$ cat config.mk
export PLATFORM = asap7
export DESIGN_NAME = shift_reg2_seq_flat
export DESIGN_NICKNAME = d
export VERILOG_FILES = /design/src/rtl/shift_reg2_seq_if.sv /design/src/rtl/shift_reg2_seq.sv /design/src/flat_wrapper.sv
export SDC_FILE = /design/constraint.sdc
export NUM_CORES = 1
export LEC_CHECK = 0
export ABC_AREA = 1
export ABC_CLOCK_PERIOD_IN_PS = 860
export BUFFER_PORTS_ARGS = -buffer_cell BUFx2_ASAP7_75t_R
export CAP_MARGIN = 20
export CORE_MARGIN = 0.5
export CORE_UTILIZATION = 55
export CORNER = WC
export DETAILED_ROUTE_END_ITERATION = 10
export PLACE_DENSITY = 0.86
export SLEW_MARGIN = 20
export SYNTH_ARGS = -nofsm -noshare
export SYNTH_HDL_FRONTEND = slang
export SYNTH_SLANG_ARGS = --single-unit
$ cat constraint.sdc
# times in ps, capacitances in fF
create_clock -name clk -period 860 [get_ports clk]
set_input_delay 43 -clock clk [delete_from_list [all_inputs] [get_ports clk]]
set_output_delay 43 -clock clk [all_outputs]
set_load 2 [all_outputs]
$ cat src/rtl/shift_reg2_seq_if.sv
// Command and response channels between the control bus and shift_reg2_seq.
// The master side issues commands and consumes results; the slave is the sequencer.
interface shift_reg2_seq_if #(
  parameter int DATA_W  = 8,
  parameter int MODE_W  = 3,
  parameter int COUNT_W = 4
);
  logic               cmd_valid;
  logic               cmd_ready;
  logic [MODE_W-1:0]  cmd_mode;
  logic [DATA_W-1:0]  cmd_data;
  logic [COUNT_W-1:0] cmd_count;
  logic               abort;
  logic               rsp_valid;
  logic               rsp_ready;
  logic [DATA_W-1:0]  rsp_data;
  logic [COUNT_W-1:0] rsp_steps;
  logic               rsp_aborted;

  modport master (
    output cmd_valid, cmd_mode, cmd_data, cmd_count, abort, rsp_ready,
    input  cmd_ready, rsp_valid, rsp_data, rsp_steps, rsp_aborted
  );

  modport slave (
    input  cmd_valid, cmd_mode, cmd_data, cmd_count, abort, rsp_ready,
    output cmd_ready, rsp_valid, rsp_data, rsp_steps, rsp_aborted
  );
endinterface

$ cat src/rtl/shift_reg2_seq.sv
// Command sequencer driving shift_reg2 enable/direction/data for `count` enabled cycles.
// Latency: enables T+1..T+count, response valid at T+count+1 (T+1 for count 0).
// Backpressure: response held until rsp_ready; no new command accepted until then.
module shift_reg2_seq #(
  parameter int DATA_W  = 8,
  parameter int MODE_W  = 3,
  parameter int COUNT_W = 4
) (
  input  logic                clk,
  input  logic                reset,
  shift_reg2_seq_if.slave     bus,
  output logic                sr_enable,
  output logic [MODE_W-1:0]   sr_shift_dir,
  output logic [DATA_W-1:0]   sr_data_in,
  input  logic [DATA_W-1:0]   sr_data_out,
  output logic                busy
);

  typedef enum logic [1:0] {IDLE, RUN, RESP} state_t;

  state_t             state, state_nxt;
  logic [COUNT_W-1:0] remaining, remaining_nxt;
  logic [COUNT_W-1:0] steps, steps_nxt;
  logic               enable_nxt;
  logic [MODE_W-1:0]  dir_nxt;
  logic [DATA_W-1:0]  din_nxt;
  logic               rsp_valid_q, rsp_valid_nxt;
  logic               rsp_aborted_q, aborted_nxt;
  logic               last_step;

  assign last_step       = (remaining == COUNT_W'(1));
  assign bus.cmd_ready   = (state == IDLE);
  assign bus.rsp_valid   = rsp_valid_q;
  assign bus.rsp_steps   = steps;
  assign bus.rsp_aborted = rsp_aborted_q;
  // Datapath is frozen while a response is pending, so this passthrough is stable.
  assign bus.rsp_data    = rsp_valid_q ? sr_data_out : '0;

  always_comb begin
    state_nxt     = state;
    remaining_nxt = remaining;
    steps_nxt     = steps;
    enable_nxt    = sr_enable;
    dir_nxt       = sr_shift_dir;
    din_nxt       = sr_data_in;
    rsp_valid_nxt = rsp_valid_q;
    aborted_nxt   = rsp_aborted_q;
    unique case (state)
      IDLE: begin
        if (bus.cmd_valid) begin
          dir_nxt       = bus.cmd_mode;
          din_nxt       = bus.cmd_data;
          remaining_nxt = bus.cmd_count;
          steps_nxt     = '0;
          aborted_nxt   = 1'b0;
          if (bus.cmd_count == '0) begin
            state_nxt     = RESP;
            rsp_valid_nxt = 1'b1;
            enable_nxt    = 1'b0;
          end else begin
            state_nxt  = RUN;
            enable_nxt = 1'b1;
          end
        end
      end
      RUN: begin
        steps_nxt     = steps + COUNT_W'(1);
        remaining_nxt = remaining - COUNT_W'(1);
        // The current cycle's enable is already committed, so abort only stops later ones.
        if (last_step || bus.abort) begin
          state_nxt     = RESP;
          enable_nxt    = 1'b0;
          rsp_valid_nxt = 1'b1;
          aborted_nxt   = bus.abort && !last_step;
        end
      end
      RESP: begin
        if (bus.rsp_ready) begin
          state_nxt     = IDLE;
          rsp_valid_nxt = 1'b0;
        end
      end
      default: state_nxt = IDLE;
    endcase
  end

  always_ff @(posedge clk) begin
    if (!reset) begin
      state         <= IDLE;
      remaining     <= '0;
      steps         <= '0;
      sr_enable     <= 1'b0;
      sr_shift_dir  <= '0;
      sr_data_in    <= '0;
      rsp_valid_q   <= 1'b0;
      rsp_aborted_q <= 1'b0;
      busy          <= 1'b0;
    end else begin
      state         <= state_nxt;
      remaining     <= remaining_nxt;
      steps         <= steps_nxt;
      sr_enable     <= enable_nxt;
      sr_shift_dir  <= dir_nxt;
      sr_data_in    <= din_nxt;
      rsp_valid_q   <= rsp_valid_nxt;
      rsp_aborted_q <= aborted_nxt;
      busy          <= (state_nxt != IDLE);
    end
  end

endmodule

$ cat src/flat_wrapper.sv
// flat-port wrapper written by rule: the top's interface ports become plain ports
module shift_reg2_seq_flat 
#(
  parameter int DATA_W  = 8,
  parameter int MODE_W  = 3,
  parameter int COUNT_W = 4
)
  (clk, reset, sr_enable, sr_shift_dir, sr_data_in, sr_data_out, busy, bus_cmd_valid, bus_cmd_mode, bus_cmd_data, bus_cmd_count, bus_abort, bus_rsp_ready, bus_cmd_ready, bus_rsp_valid, bus_rsp_data, bus_rsp_steps, bus_rsp_aborted);
  shift_reg2_seq_if #(.DATA_W(DATA_W), .MODE_W(MODE_W), .COUNT_W(COUNT_W)) bus_i ();
  input  logic clk;
  input  logic reset;
  output logic sr_enable;
  output logic [MODE_W-1:0] sr_shift_dir;
  output logic [DATA_W-1:0] sr_data_in;
  input  logic [DATA_W-1:0] sr_data_out;
  output logic busy;
  input wire logic [$bits(bus_i.cmd_valid)-1:0] bus_cmd_valid;
  input wire logic [$bits(bus_i.cmd_mode)-1:0] bus_cmd_mode;
  input wire logic [$bits(bus_i.cmd_data)-1:0] bus_cmd_data;
  input wire logic [$bits(bus_i.cmd_count)-1:0] bus_cmd_count;
  input wire logic [$bits(bus_i.abort)-1:0] bus_abort;
  input wire logic [$bits(bus_i.rsp_ready)-1:0] bus_rsp_ready;
  output wire logic [$bits(bus_i.cmd_ready)-1:0] bus_cmd_ready;
  output wire logic [$bits(bus_i.rsp_valid)-1:0] bus_rsp_valid;
  output wire logic [$bits(bus_i.rsp_data)-1:0] bus_rsp_data;
  output wire logic [$bits(bus_i.rsp_steps)-1:0] bus_rsp_steps;
  output wire logic [$bits(bus_i.rsp_aborted)-1:0] bus_rsp_aborted;
  assign bus_i.cmd_valid = bus_cmd_valid;
  assign bus_i.cmd_mode = bus_cmd_mode;
  assign bus_i.cmd_data = bus_cmd_data;
  assign bus_i.cmd_count = bus_cmd_count;
  assign bus_i.abort = bus_abort;
  assign bus_i.rsp_ready = bus_rsp_ready;
  assign bus_cmd_ready = bus_i.cmd_ready;
  assign bus_rsp_valid = bus_i.rsp_valid;
  assign bus_rsp_data = bus_i.rsp_data;
  assign bus_rsp_steps = bus_i.rsp_steps;
  assign bus_rsp_aborted = bus_i.rsp_aborted;
  shift_reg2_seq #(.DATA_W(DATA_W), .MODE_W(MODE_W), .COUNT_W(COUNT_W)) u_core (.clk(clk), .reset(reset), .bus(bus_i), .sr_enable(sr_enable), .sr_shift_dir(sr_shift_dir), .sr_data_in(sr_data_in), .sr_data_out(sr_data_out), .busy(busy));
endmodule
== After elaboration in Yosys (flattened, before gate mapping) ==
Index checks and enable logic that the tools add are counted.

* Register bits: 25
* Latch bits: 0
* Input port bits: 28
* Memory bits (read-only): 0
* Logic and storage cells: 52
* RAM bits: 0
* Memories kept: 0

* Bitwise gates (word level): 0
* Multiply operators: 0
* $lt $le $gt $ge: 0
* Reductions and logical operators: 12
* Shift-type cells: 0
* Div/mod/pow operators: 0
* Add/sub/neg operators: 2
* Equality and inequality tests: 7
* Muxes and demuxes: 22

{| class="wikitable"
|+ Operator list
! kind !! number
|-
| $pmux 4 s2 || 2
|-
| $mux 1 || 9
|-
| $mux 2 || 4
|-
| $mux 4 || 2
|-
| $mux 8 || 1
|-
| $pmux 2 s3 || 1
|-
| $reduce_and 5->1 || 1
|-
| $add 4x1->4 const B || 1
|-
| $eq 4x1->1 const B || 1
|-
| $logic_not 4->1 || 1
|-
| $ne 2x1->1 const B || 2
|-
| $ne 2x2->1 const B || 2
|-
| $pmux 1 s2 || 2
|-
| $reduce_and 2->1 || 2
|-
| $reduce_bool 2->1 || 2
|-
| $sub 4x1->4 const B || 1
|-
| $pmux 1 s3 || 1
|-
| $reduce_and 3->1 || 1
|-
| $reduce_bool 3->1 || 1
|-
| $eq 2x1->1 const B || 1
|-
| $eq 2x2->1 const B || 1
|-
| $logic_not 2->1 || 1
|-
| $logic_and 1x1->1 || 1
|-
| $logic_not 1->1 || 1
|-
| $logic_or 1x1->1 || 1
|}

== Longest topological paths before layout ==
Gate-level depths: netlist of run 1.

* Depth after elaboration: 5
* Mapped depth: 8

== Least setup slack after synthesis of run 1 ==
No wires, ideal clock.

* Kind: register to register
* Start point: reg u_core.state[0]
* End point: reg u_core.rsp_aborted_q (netlist: u_core.bus.rsp_aborted)
* Arrival: 265.0 ps
* Cell stages (with the launch flop): 8
* Path buffers: 2
* Slack: 565.2 ps
* Period minus slack after synthesis: 294.8 ps
* Data required time: 830.2 ps
* Cells stage by stage: DFFHQNx1 BUFx6f NAND2x2 NOR2x2 BUFx6f AOI21x1 NAND2x1 AOI21x1

* Cells in the longest elaborated chain, start to end: 3
* Elaborated cells on any way between the ends: 7
* Those cells by class: eq/ne: 3; mux: 1; reduce/logical: 3

{| class="wikitable"
|+ RTL lines
! element !! line !! source
|-
| from (decl) || shift_reg2_seq.sv:21 || <nowiki>state_t state, state_nxt;</nowiki>
|-
| from (signal assigned) || shift_reg2_seq.sv:99 || <nowiki>state <= state_nxt;</nowiki>
|-
| $eq 2x1->1 / $logic_not 2->1 (equally long branches) || shift_reg2_seq.sv:48 || <nowiki>unique case (state)</nowiki>
|-
| $ne 2x1->1 (no line) (tied with other cells) || n/a ||
|-
| $reduce_and 3->1 (no line) || n/a ||
|-
| to (signal assigned) || shift_reg2_seq.sv:106 || <nowiki>rsp_aborted_q <= aborted_nxt;</nowiki>
|-
| to (decl) || shift_reg2_seq.sv:28 || <nowiki>logic rsp_aborted_q, aborted_nxt;</nowiki>
|}

Several ways; a longest one is shown, not always the timed one.
A chain may end at the register's enable or synchronous reset.

== Worst setup path in the final report of run 1 ==
* Start point: reg u_core.state[1]
* End point: reg u_core.busy

* Cells in the longest elaborated chain, start to end: 3
* Elaborated cells on any way between the ends: 8
* Those cells by class: eq/ne: 2; mux: 4; reduce/logical: 2

{| class="wikitable"
|+ RTL lines
! element !! line !! source
|-
| $eq 2x2->1 (tied with other cells) || shift_reg2_seq.sv:48 ||
|-
| $pmux 2 s3 (*) || shift_reg2_seq.sv:48 ||
|-
| $reduce_bool 2->1 (*) || shift_reg2_seq.sv:107 || <nowiki>busy <= (state_nxt != IDLE);</nowiki>
|-
| to (signal assigned) || shift_reg2_seq.sv:107 ||
|-
| to (decl) || shift_reg2_seq.sv:16 || <nowiki>output logic busy</nowiki>
|}

Every way passes the cells marked *; elsewhere a longest branch is shown, timed or not.

==> key figures, run 1 <==
Routing
  • DRT Pass-1 Iters: 2
  • DRC viols: 0
  • Post-route ant nets: 0
  • Via/cell ratio: 5.47
  • Mean routed wirelength per cell: 1.24 microns
  • Detailed-route wire length: 352 microns
  • Vias: 1559
  • Initial DRC count: 5

Min path
  • Worst min path class: in -> reg
  • Worst Hold Launch: bus_cmd_count[0]
  • Hold EP: u_core.remaining[0]
  • Hold path cells: 3

Power and ir drop
  • Worst vdd ir: 1050 uV
  • Pwr dens: 2650 nW/um^2
  • Clk network pwr share: 21.1%
  • Logic pwr share: 32.8%
  • Register share of total power: 46.1%
  • Internal Power: 0.0477 mW
  • LEAKAGE: 323 nW
  • Psw: 0.0218 mW
  • Pwr Total: 0.0699 mW
  • Sw Share: 31.3%

CTS
  • Root Driver: BUFx2
  • Worst skew pair latency: 74 ps
  • CTS Sinks: 25
  • CTS tree: built
  • H-tree levels: 1
  • Setup Buffers After CTS: 0
  • Post-cts sizing count: 0
  • Worst-case clock buffer depth: 2
  • CTS Buf Count: 3
  • Reg clk slew, reported paths: 68 ps

STA
  • RSZ-0062 raised after global routing: no
  • Period Utilization, post-route: 45.8%
  • Final Hold Vio Count: 0
  • Slew HR: 54.2%
  • Worst Tran Pin Value: 146 ps
  • Setup TNS: 0 ps
  • Clock skew: 8.26 ps
  • Final setup viols: 0
  • Final Max Slew Viols: 0
  • Final worst path period need: 394 ps
  • Fmax: 2540 MHz

Critical path
  • Reg2Reg Depth: 6
  • Setup Crit Path Kind: reg -> reg
  • Crit path max-delay family: flip-flops
  • R2R Setup Slk: 466 ps
  • Critical path peak fanout: 14
  • CP max stage delay: 151 ps
  • FF-to-FF Start: u_core.state[1]
  • CP max stage cell: DFFHQNx1
  • CP Capture Type: register
  • RR Endpoint: u_core.busy
  • Crit path buffers/inverters: 1
  • WP data required: 921 ps
  • Cells along the critical path: NAND2x2 -> NOR2x2 -> INVx2 -> OAI21x1 -> OAI21x1 -> NAND2x1
  • Data arrival, critical path: 455 ps
  • Startpoint Class: register
  • CP most frequent cell: OAI21x1

Floorplanning
  • I/O pin total: 56
  • Initial core utilization: 57.6%
  • Die height: 7.14 microns
  • Core box area: 35.9 sq um
  • Chip Width: 7.14 microns
  • Num rows: 22
  • Die ar.: 50.9 sq um

Global route
  • GRT Residual Overflow: 0
  • Vias in the first global route: 1511
  • GRT Total Usage: 9.01%
  • First-pass GRT wire length: 589 microns
  • Pin count of the biggest net entering global routing: 19
  • Grt M3 use: 17.4%
  • GR peak layer: M2
  • Routing usage on M4: 3.18%
  • M2 Use GR: 19.9%

Synthesis
  • Synth top area share: 35.2%
  • Post-synthesis sequential element count: 25
  • Top cells by area, synth: DFFHQNx1 (35%), OA21x2 (12%), NAND2x1 (9.3%)
  • Mapped Avg Cell Area: 0.116 sq um
  • Synth area leader: DFFHQNx1
  • Post-synthesis xor/xnor area fraction: 0.775%
  • Sequential area share after synthesis: 35.2%
  • Syn_nets: 206
  • Compound-cell area share of the yosys netlist: 25.6%
  • Syn Inst Count: 178
  • Post-Syn Area: 20.7 sq um
  • Yosys synthesis warning count: 1
  • Largest family of logic cells by synthesized area: compound AO/OA/AOI/OAI gates
  • Area share of fa/ha/maj cells after synthesis: 0%
  • Main synth FF type: DFFHQNx1
  • Distinct cells, synth: 23
  • Simple-gate area share of the yosys netlist: 25.5%
  • Post-synth ARST share: 0%

Placed design
  • Dpl hpwl: 278 microns
  • RD Place Congestion: 0.548
  • PortBufs: 55

Layout
  • Area of the multi-input gates: 10.7 sq um
  • Nets: 270
  • FF+latch area: 7.29 sq um
  • Fill count: 199
  • N_diodes: 0
  • Area Growth Syn to Fin: 27.5%
  • Share of cells above drive strength 1: 49.0%

Run status
  • Status: complete, no violations

Flow run
  • Max-Cap Viols: 0
-- cell families (layout without fill, tap and decap cells) --
logic type | count (synthesis) | in the layout
XOR/XNOR | 1 | 1
AO/OA/AOI/OAI | 49 | 49
buffers and inverters | 47 | 110
AND/OR/NAND/NOR | 56 | 56
flip-flops | 25 | 25
-- flip-flops by register name, indices dropped and copies added, names as in the netlist --
register,cells
u_core.sr_data_in,8
u_core.bus.rsp_steps,4
u_core.remaining,4
u_core.sr_shift_dir,3
u_core.state,2
u_core.bus.rsp_aborted,1
u_core.bus.rsp_valid,1
u_core.busy,1
u_core.sr_enable,1
-- layer usage --
layer,wire length (microns),part of all wire (%)
M5,17,4.8
M2,141,40
M6,0,0
M4,35,9.9
M7,0,0
M3,158,45
-- metrics by stage --
| step | cell area [sq um] | worst slack, ps | cells | util (%) | hold slack [ps] |
|---|---|---|---|---|---|
| CTS | 26.3 | 463 | 284 | 73.3 | 2.87 |
| global placement | 25.1 | 480 | 269 | 69.9 | 77.5 |
| global route | 26.4 | 446 | 285 | 73.5 | 3.37 |
| detailed placement | 25.1 | 469 | 269 | 69.9 | 79.0 |
| finish | 26.4 | 466 | 285 | 73.5 | 4.66 |
| floorplan | 20.7 | 565 | 178 | - | 60.1 |
-- tightest hold or removal path: cells and delay by family --
kind	cells	cell delay (ps)
AO/OA/AOI/OAI	2	39
buffers and inverters	1	26
-- layout make-up --
cell class / instances / share of cell area [%]
timing repair buffer: 67 / 18.5
inverter: 39 / 6.74
sequential: 25 / 27.6
tap: 44 / 4.86
multi-input combinational: 106 / 40.7
clock buffer: 4 / 1.60
-- power groups by stage --
stage	logic (mW)	clock network, mW	registers [mW]
5_1_grt	0.0241	0.0153	0.0324
2_1_floorplan	0.0183	0	0.0327
4_1_cts	0.0230	0.0147	0.0323
3_5_place_dp	0.0222	0	0.0334
6_report	0.0229	0.0148	0.0322
3_3_place_gp	0.0222	0	0.0333
-- how the worst max path moves through the flow --
stage | to | cells past startpoint | startpoint | slack, ps
6_report | u_core.busy | 6 | u_core.state[1] | 466
5_1_grt | u_core.busy | 6 | u_core.state[1] | 446
4_1_cts | u_core.busy | 6 | u_core.state[1] | 463
3_5_place_dp | u_core.busy | 6 | u_core.state[1] | 469
3_3_place_gp | u_core.busy | 6 | u_core.state[1] | 480
2_1_floorplan | u_core.bus.rsp_aborted | 7 | u_core.state[0] | 565
-- synthesized netlist by cell type (2+ instances only) --
master	number
AOI21x1	11
INVx1	35
OA21x2	24
AO21x1	4
BUFx2	3
NAND3x1	2
DFFHQNx1	25
INVx2	3
NOR2x1	12
AND2x2	12
OAI21x1	8
NAND2x2	2
NAND2x1	22
OR3x1	2
BUFx6f	4
NOR2x2	2
-- cell usage in the layout (no fill, tap or decap) --
cell type   n
AND2x2     12
AND3x1      1
AO21x1      4
AOI211x1    1
AOI21x1    11
BUFx10      1
BUFx2      70
DFFHQNx1   25
INVx1      35
INVx2       3
INVx3       1
NAND2x1    22
NAND2x2     2
NAND3x1     2
NOR2x1     12
NOR2x2      2
OA211x2     1
OA21x2     24
OAI21x1     8
OR2x2       1
OR3x1       2
XOR2x2      1
-- what timing repair did --
item	CTS	global route
setup endpoints to repair	0	0
endpoints found under the hold margin	11	1
hold buffers	11	1
No activity file was read; power rests on OpenSTA's default activity.
==> inputs of run 2 (changes only) <==
Settings changed: ABC_AREA 1 to 0, ABC_CLOCK_PERIOD_IN_PS 860 to 374, CORE_UTILIZATION 55 to 51, PLACE_DENSITY 0.86 to 0.81.
Clock period 860 ps to 374 ps, I/O delays scaled along.
==> key figures, run 2 <==
Run status
  • Status: complete, no violations

Synthesis
  • Most frequent cells after synthesis: DFFHQNx1 (25), INVx1 (24), OA211x2 (17)
  • Post-Syn Area: 20.7 sq um
  • Simple-gate area share of the yosys netlist: 20.2%
  • Post-synthesis xor/xnor area fraction: 0%
  • Syn_nets: 197
  • Largest family of logic cells by synthesized area: compound AO/OA/AOI/OAI gates
  • Synth top area share: 35.3%
  • Yosys synthesis warning count: 1
  • Most frequent cell after synthesis: DFFHQNx1
  • Distinct cells, synth: 33
  • Post-synth ARST share: 0%
  • Area share of fa/ha/maj cells after synthesis: 0%
  • Top cells by area, synth: DFFHQNx1 (35%), OA211x2 (9.6%), AO21x1 (6.8%)
  • Compound-cell area share of the yosys netlist: 27.0%
  • Mapped Avg Cell Area: 0.122 sq um
  • Main synth FF type: DFFHQNx1
  • Synth area leader: DFFHQNx1
  • Post-synthesis sequential element count: 25
  • Syn Inst Count: 169
  • Sequential area share after synthesis: 35.3%

STA
  • RSZ-0062 raised after global routing: no
  • Period Utilization, post-route: 92.7%
  • Final setup viols: 0
  • Slew HR: 64.7%
  • Min Hold Slack: 3.00 ps
  • Setup TNS: 0 ps
  • Final worst path period need: 347 ps
  • Fmax: 2880 MHz
  • Final Max Slew Viols: 0
  • Final WS setup: 27.3 ps
  • Final Hold Vio Count: 0
  • Clock skew: 6.79 ps
  • Worst Tran Pin Value: 113 ps

Layout
  • N_diodes: 0
  • Largest register by flop count: u_core.sr_data_in
  • Most frequent cells in the layout: BUFx2 (78), DFFHQNx1 (25), INVx1 (24)
  • Area Growth Syn to Fin: 22.8%
  • Max reg flops: 8
  • Nets: 254
  • Finished Layout Cells: 271
  • Post-layout utilization of the core: 64.7%
  • Most common cell after layout, fill and taps aside: BUFx2
  • Share of cells above drive strength 1: 57.3%
  • Design Area, Final: 25.4 sq um

CTS
  • Worst skew pair latency: 74 ps
  • CTS Sinks: 25
  • Reg clk slew, reported paths: 63 ps
  • H-tree levels: 1
  • Setup Buffers After CTS: 0
  • Root Driver: BUFx2
  • CTS Buf Count: 3
  • CTS tree: built
  • Worst-case clock buffer depth: 2

Critical path
  • R2R Setup Slk: 27 ps
  • Setup crit start: u_core.state[1]
  • FF-to-FF Start: u_core.state[1]
  • Startpoint Class: register
  • CP Capture Type: register
  • Crit path max-delay family: flip-flops
  • CP max stage cell: DFFHQNx1
  • WP data required: 427 ps
  • Setup Crit Path Kind: reg -> reg
  • Data arrival, critical path: 400 ps
  • CP max stage delay: 131 ps
  • Cells along the critical path: AND2x4 -> NAND2x2 -> BUFx2 -> OA211x2
  • Reg2Reg Depth: 4
  • Levels on crit path: 4
  • Critical path peak fanout: 11
  • Crit path to: u_core.sr_data_in[4]
  • Crit path buffers/inverters: 1
  • RR Endpoint: u_core.sr_data_in[4]

Routing
  • Detailed-route wire length: 372 microns
  • DRC viols: 0
  • Post-route ant nets: 0
  • Mean routed wirelength per cell: 1.37 microns
  • Via/cell ratio: 5.93
  • Vias: 1606
  • DRT Pass-1 Iters: 2
  • Initial DRC count: 16

Placed design
  • PortBufs: 55
  • Placed cell areas: 24.1 sq um
  • RD Place Congestion: 0.518
  • Dpl hpwl: 275 microns
  • Inst Count DP: 253
  • Place WS: 41.6 ps

Min path
  • Worst min path class: in -> reg

Floorplanning
  • Num rows: 23
  • Initial core utilization: 52.7%
  • Chip Width: 7.36 microns
  • I/O pin total: 56
  • Die ar.: 54.2 sq um
  • Die height: 7.36 microns
  • Core box area: 39.2 sq um

Power and ir drop
  • Worst vdd ir: 2050 uV
  • Pwr dens: 5950 nW/um^2
  • Pwr Total: 0.151 mW
  • LEAKAGE: 316 nW

Global route
  • Pin count of the biggest net entering global routing: 25
  • GRT Total Usage: 8.91%
  • GRT Residual Overflow: 0
  • Vias in the first global route: 1571
  • First-pass GRT wire length: 599 microns

Flow run
  • Max-Cap Viols: 0
## run 2: changes by cell type in the layout (fill, tap and decap cells not counted), sizes merged, moves of 8 or more
cell / previous run / this run
AOI21: 11 / 1
INV: 39 / 27
AND3: 1 / 9
NOR2: 14 / 2
NAND2: 24 / 6
OA21: 24 / 11
AO21: 4 / 17
OA211: 1 / 17
## run 2: cell type report
type | instances | area (sq um)
inverters | 27 | 1.30
fillers | 213 | 13.9
multi-input cells | 95 | 9.75
flip-flops and latches | 25 | 7.29
clock buffers | 4 | 0.292
well taps | 46 | 1.34
repair buffers | 74 | 5.39
## run 2: worst min path at each step
| stage | cells after the start | slack, ps | startpoint | to |
|---|---|---|---|---|
| floorplan | 2 | 53 | bus_rsp_ready | u_core.bus.rsp_valid |
| global placement | 2 | 75 | bus_cmd_data[6] | u_core.sr_data_in[6] |
| detailed placement | 2 | 75 | bus_cmd_data[0] | u_core.sr_data_in[0] |
| CTS | 2 | 1 | reset | u_core.bus.rsp_aborted |
| global route | 3 | 0.7 | bus_cmd_count[2] | u_core.remaining[2] |
| finish | 2 | 3 | reset | u_core.bus.rsp_aborted |
## run 2: repair_timing
action	CTS	global route
endpoints found under the hold margin	14	0
endpoints found under the setup margin	0	0
hold buffers	14	0
resized for setup	0	0
## run 2: logic make-up after synthesis
family	after synthesis
compound gates	51
buf+inv	49
flops	25
simple gates	44
## run 2: report_power, final
group	switching (mW)	internal, mW	total (mW)
clock	0.0179	0.00851	0.0264
combinational	0.0232	0.0271	0.0505
sequential	0.00417	0.0697	0.0739
## run 2: per-layer routing
| metal | track usage [%] | wire length (microns) | share of wire, % | up-vias |
|---|---|---|---|---|
| M1 | - | - | - | 673 |
| M2 | 17.4 | 139 | 37 | 791 |
| M3 | 19.0 | 178 | 48 | 112 |
| M4 | 3.01 | 38 | 10 | 30 |
| M5 | 3.89 | 17 | 4.6 | 0 |
| M6 | 0 | 0 | 0 | 0 |
| M7 | 0 | 0 | 0 | - |
==> inputs of run 3 (changes only) <==
Settings changed: ABC_CLOCK_PERIOD_IN_PS 374 to 295, CORE_UTILIZATION 51 to 46, PLACE_DENSITY 0.81 to 0.84.
Clock period 374 ps to 295 ps, I/O delays scaled along.
==> key figures, run 3 (synthesized netlist as in run 2, its figures left out) <==
Layout
  • Finished Layout Cells: 313
  • Share of cells above drive strength 1: 64.2%
  • Most common cell after layout, fill and taps aside: BUFx2
  • Nets: 294
  • N_diodes: 0
  • Fill count: 206
  • Area Growth Syn to Fin: 48.2%
  • Area of the multi-input gates: 10.2 sq um
  • Largest register by flop count: u_core.sr_data_in
  • FF+latch area: 7.29 sq um
  • Most frequent cells in the layout: BUFx2 (93), DFFHQNx1 (25), INVx1 (23)
  • Max reg flops: 8

Global route
  • GRT Total Usage: 9.32%
  • GRT Residual Overflow: 0
  • Pin count of the biggest net entering global routing: 25
  • Vias in the first global route: 1717
  • First-pass GRT wire length: 705 microns

Placed design
  • PortBufs: 55
  • Dpl hpwl: 294 microns
  • RD Place Congestion: 0.493
  • Inst Count DP: 271

CTS
  • Root Driver: BUFx2
  • CTS Sinks: 25
  • Worst skew pair latency: 77 ps
  • CTS Buf Count: 3
  • Reg clk slew, reported paths: 71 ps
  • H-tree levels: 1
  • CTS tree: built
  • Worst-case clock buffer depth: 2

Floorplanning
  • Die height: 7.70 microns
  • Chip Width: 7.70 microns
  • Core box area: 43.0 sq um
  • Num rows: 24
  • Die ar.: 59.3 sq um
  • I/O pin total: 56
  • Initial core utilization: 48.0%

Critical path
  • FF-to-FF Start: u_core.state[0]
  • Data arrival, critical path: 394 ps
  • R2R Setup Slk: -20 ps
  • Setup crit start: u_core.state[0]
  • CP Capture Type: register
  • Setup Crit Path Kind: reg -> reg
  • WP data required: 375 ps
  • Startpoint Class: register
  • Critical path peak fanout: 5

Routing
  • Via/cell ratio: 5.88
  • Detailed-route wire length: 443 microns
  • M4 wire len: 45 microns
  • Top Layer Used: M5
  • Post-route ant nets: 0
  • Initial DRC count: 35
  • DRT Pass-1 Iters: 3
  • Mean routed wirelength per cell: 1.42 microns
  • Wire length on M2: 165 microns
  • DRC viols: 0
  • Detail Route M3 WL: 216 microns
  • Vias: 1841

STA
  • Min Hold Slack: 6.01 ps
  • Final Hold Vio Count: 0
  • RSZ-0062 raised after global routing: yes
  • Final worst path period need: 315 ps
  • Clock skew: 7.29 ps
  • Period Utilization, post-route: 107%
  • Final WS setup: -19.5 ps
  • Worst Tran Pin Value: 111 ps
  • Final setup viols: 22
  • Final Max Slew Viols: 0
  • Fmax: 3180 MHz
  • Slew HR: 65.2%

Run status
  • Failing checks: setup timing
  • Status: complete, but fails checks

Power and ir drop
  • LEAKAGE: 446 nW
  • Worst vdd ir: 2310 uV
  • Pwr dens: 7860 nW/um^2

Min path
  • Worst min path class: in -> reg
  • Worst Hold Launch: bus_rsp_ready

Flow run
  • Max-Cap Viols: 0
==> run 3: through the flow <==
stage | setup slack (ps) | TNS [ps] | util (%) | power, mW | cell area [sq um]
after CTS | -15.8 | -140 | 67.4 | 0.234 | 29.0
after global routing | -28.9 | -464 | 71.1 | 0.248 | 30.6
after floorplan | -22.6 | -73.9 | - | 0.151 | 20.7
final | -19.5 | -202 | 71.1 | 0.241 | 30.6
after global placement | 2.00 | 0 | 59.3 | 0.164 | 25.5
after detailed placement | -1.92 | -2.85 | 59.3 | 0.165 | 25.5
==> run 3: repair_timing <==
action	CTS	global route
resized for setup	21	25
pin swaps	9	17
hold endpoints to repair	20	7
setup buffers	9	1
cloned	0	1
hold buffers	20	7
setup endpoints to repair	17	30
==> run 3: final timing paths <==
kind	to	depth (start not counted)
hold / removal	u_core.bus.rsp_valid	4
setup / recovery	u_core.remaining[3]	5
setup reg to reg	u_core.remaining[3]	5
hold reg to reg	u_core.bus.rsp_steps[3]	2
==> run 3: report_power, final <==
group | switching (mW) | total (mW) | internal (mW)
Sequential | 0.00332 | 0.0918 | 0.0884
Clock | 0.0256 | 0.0606 | 0.0349
Combinational | 0.0371 | 0.0883 | 0.0508
Total | 0.0661 | 0.241 | 0.174
==> run 3: routing by layer <==
layer,GRT usage [%],vias to the layer above
M6,0,0
M4,2.30,26
M1,-,753
M3,18.2,131
M2,21.3,931
M5,3.33,0
M7,0,-
==> run 3: cell type report <==
type                    instances  share of cell area, %
well taps                      48                   4.57
flip-flops and latches         25                   23.8
multi-input cells              95                   33.2
clock buffers                   4                   2.14
repair buffers                113                   31.6
inverters                      27                   4.48
repair inverters                1                  0.190
==> run 3: critical path: stages (launching register included) <==
cell	delay, ps
DFFHQNx1	95
BUFx6f	36
BUFx12f	28
OR5x1	72
AO21x1	33
OA211x2	53
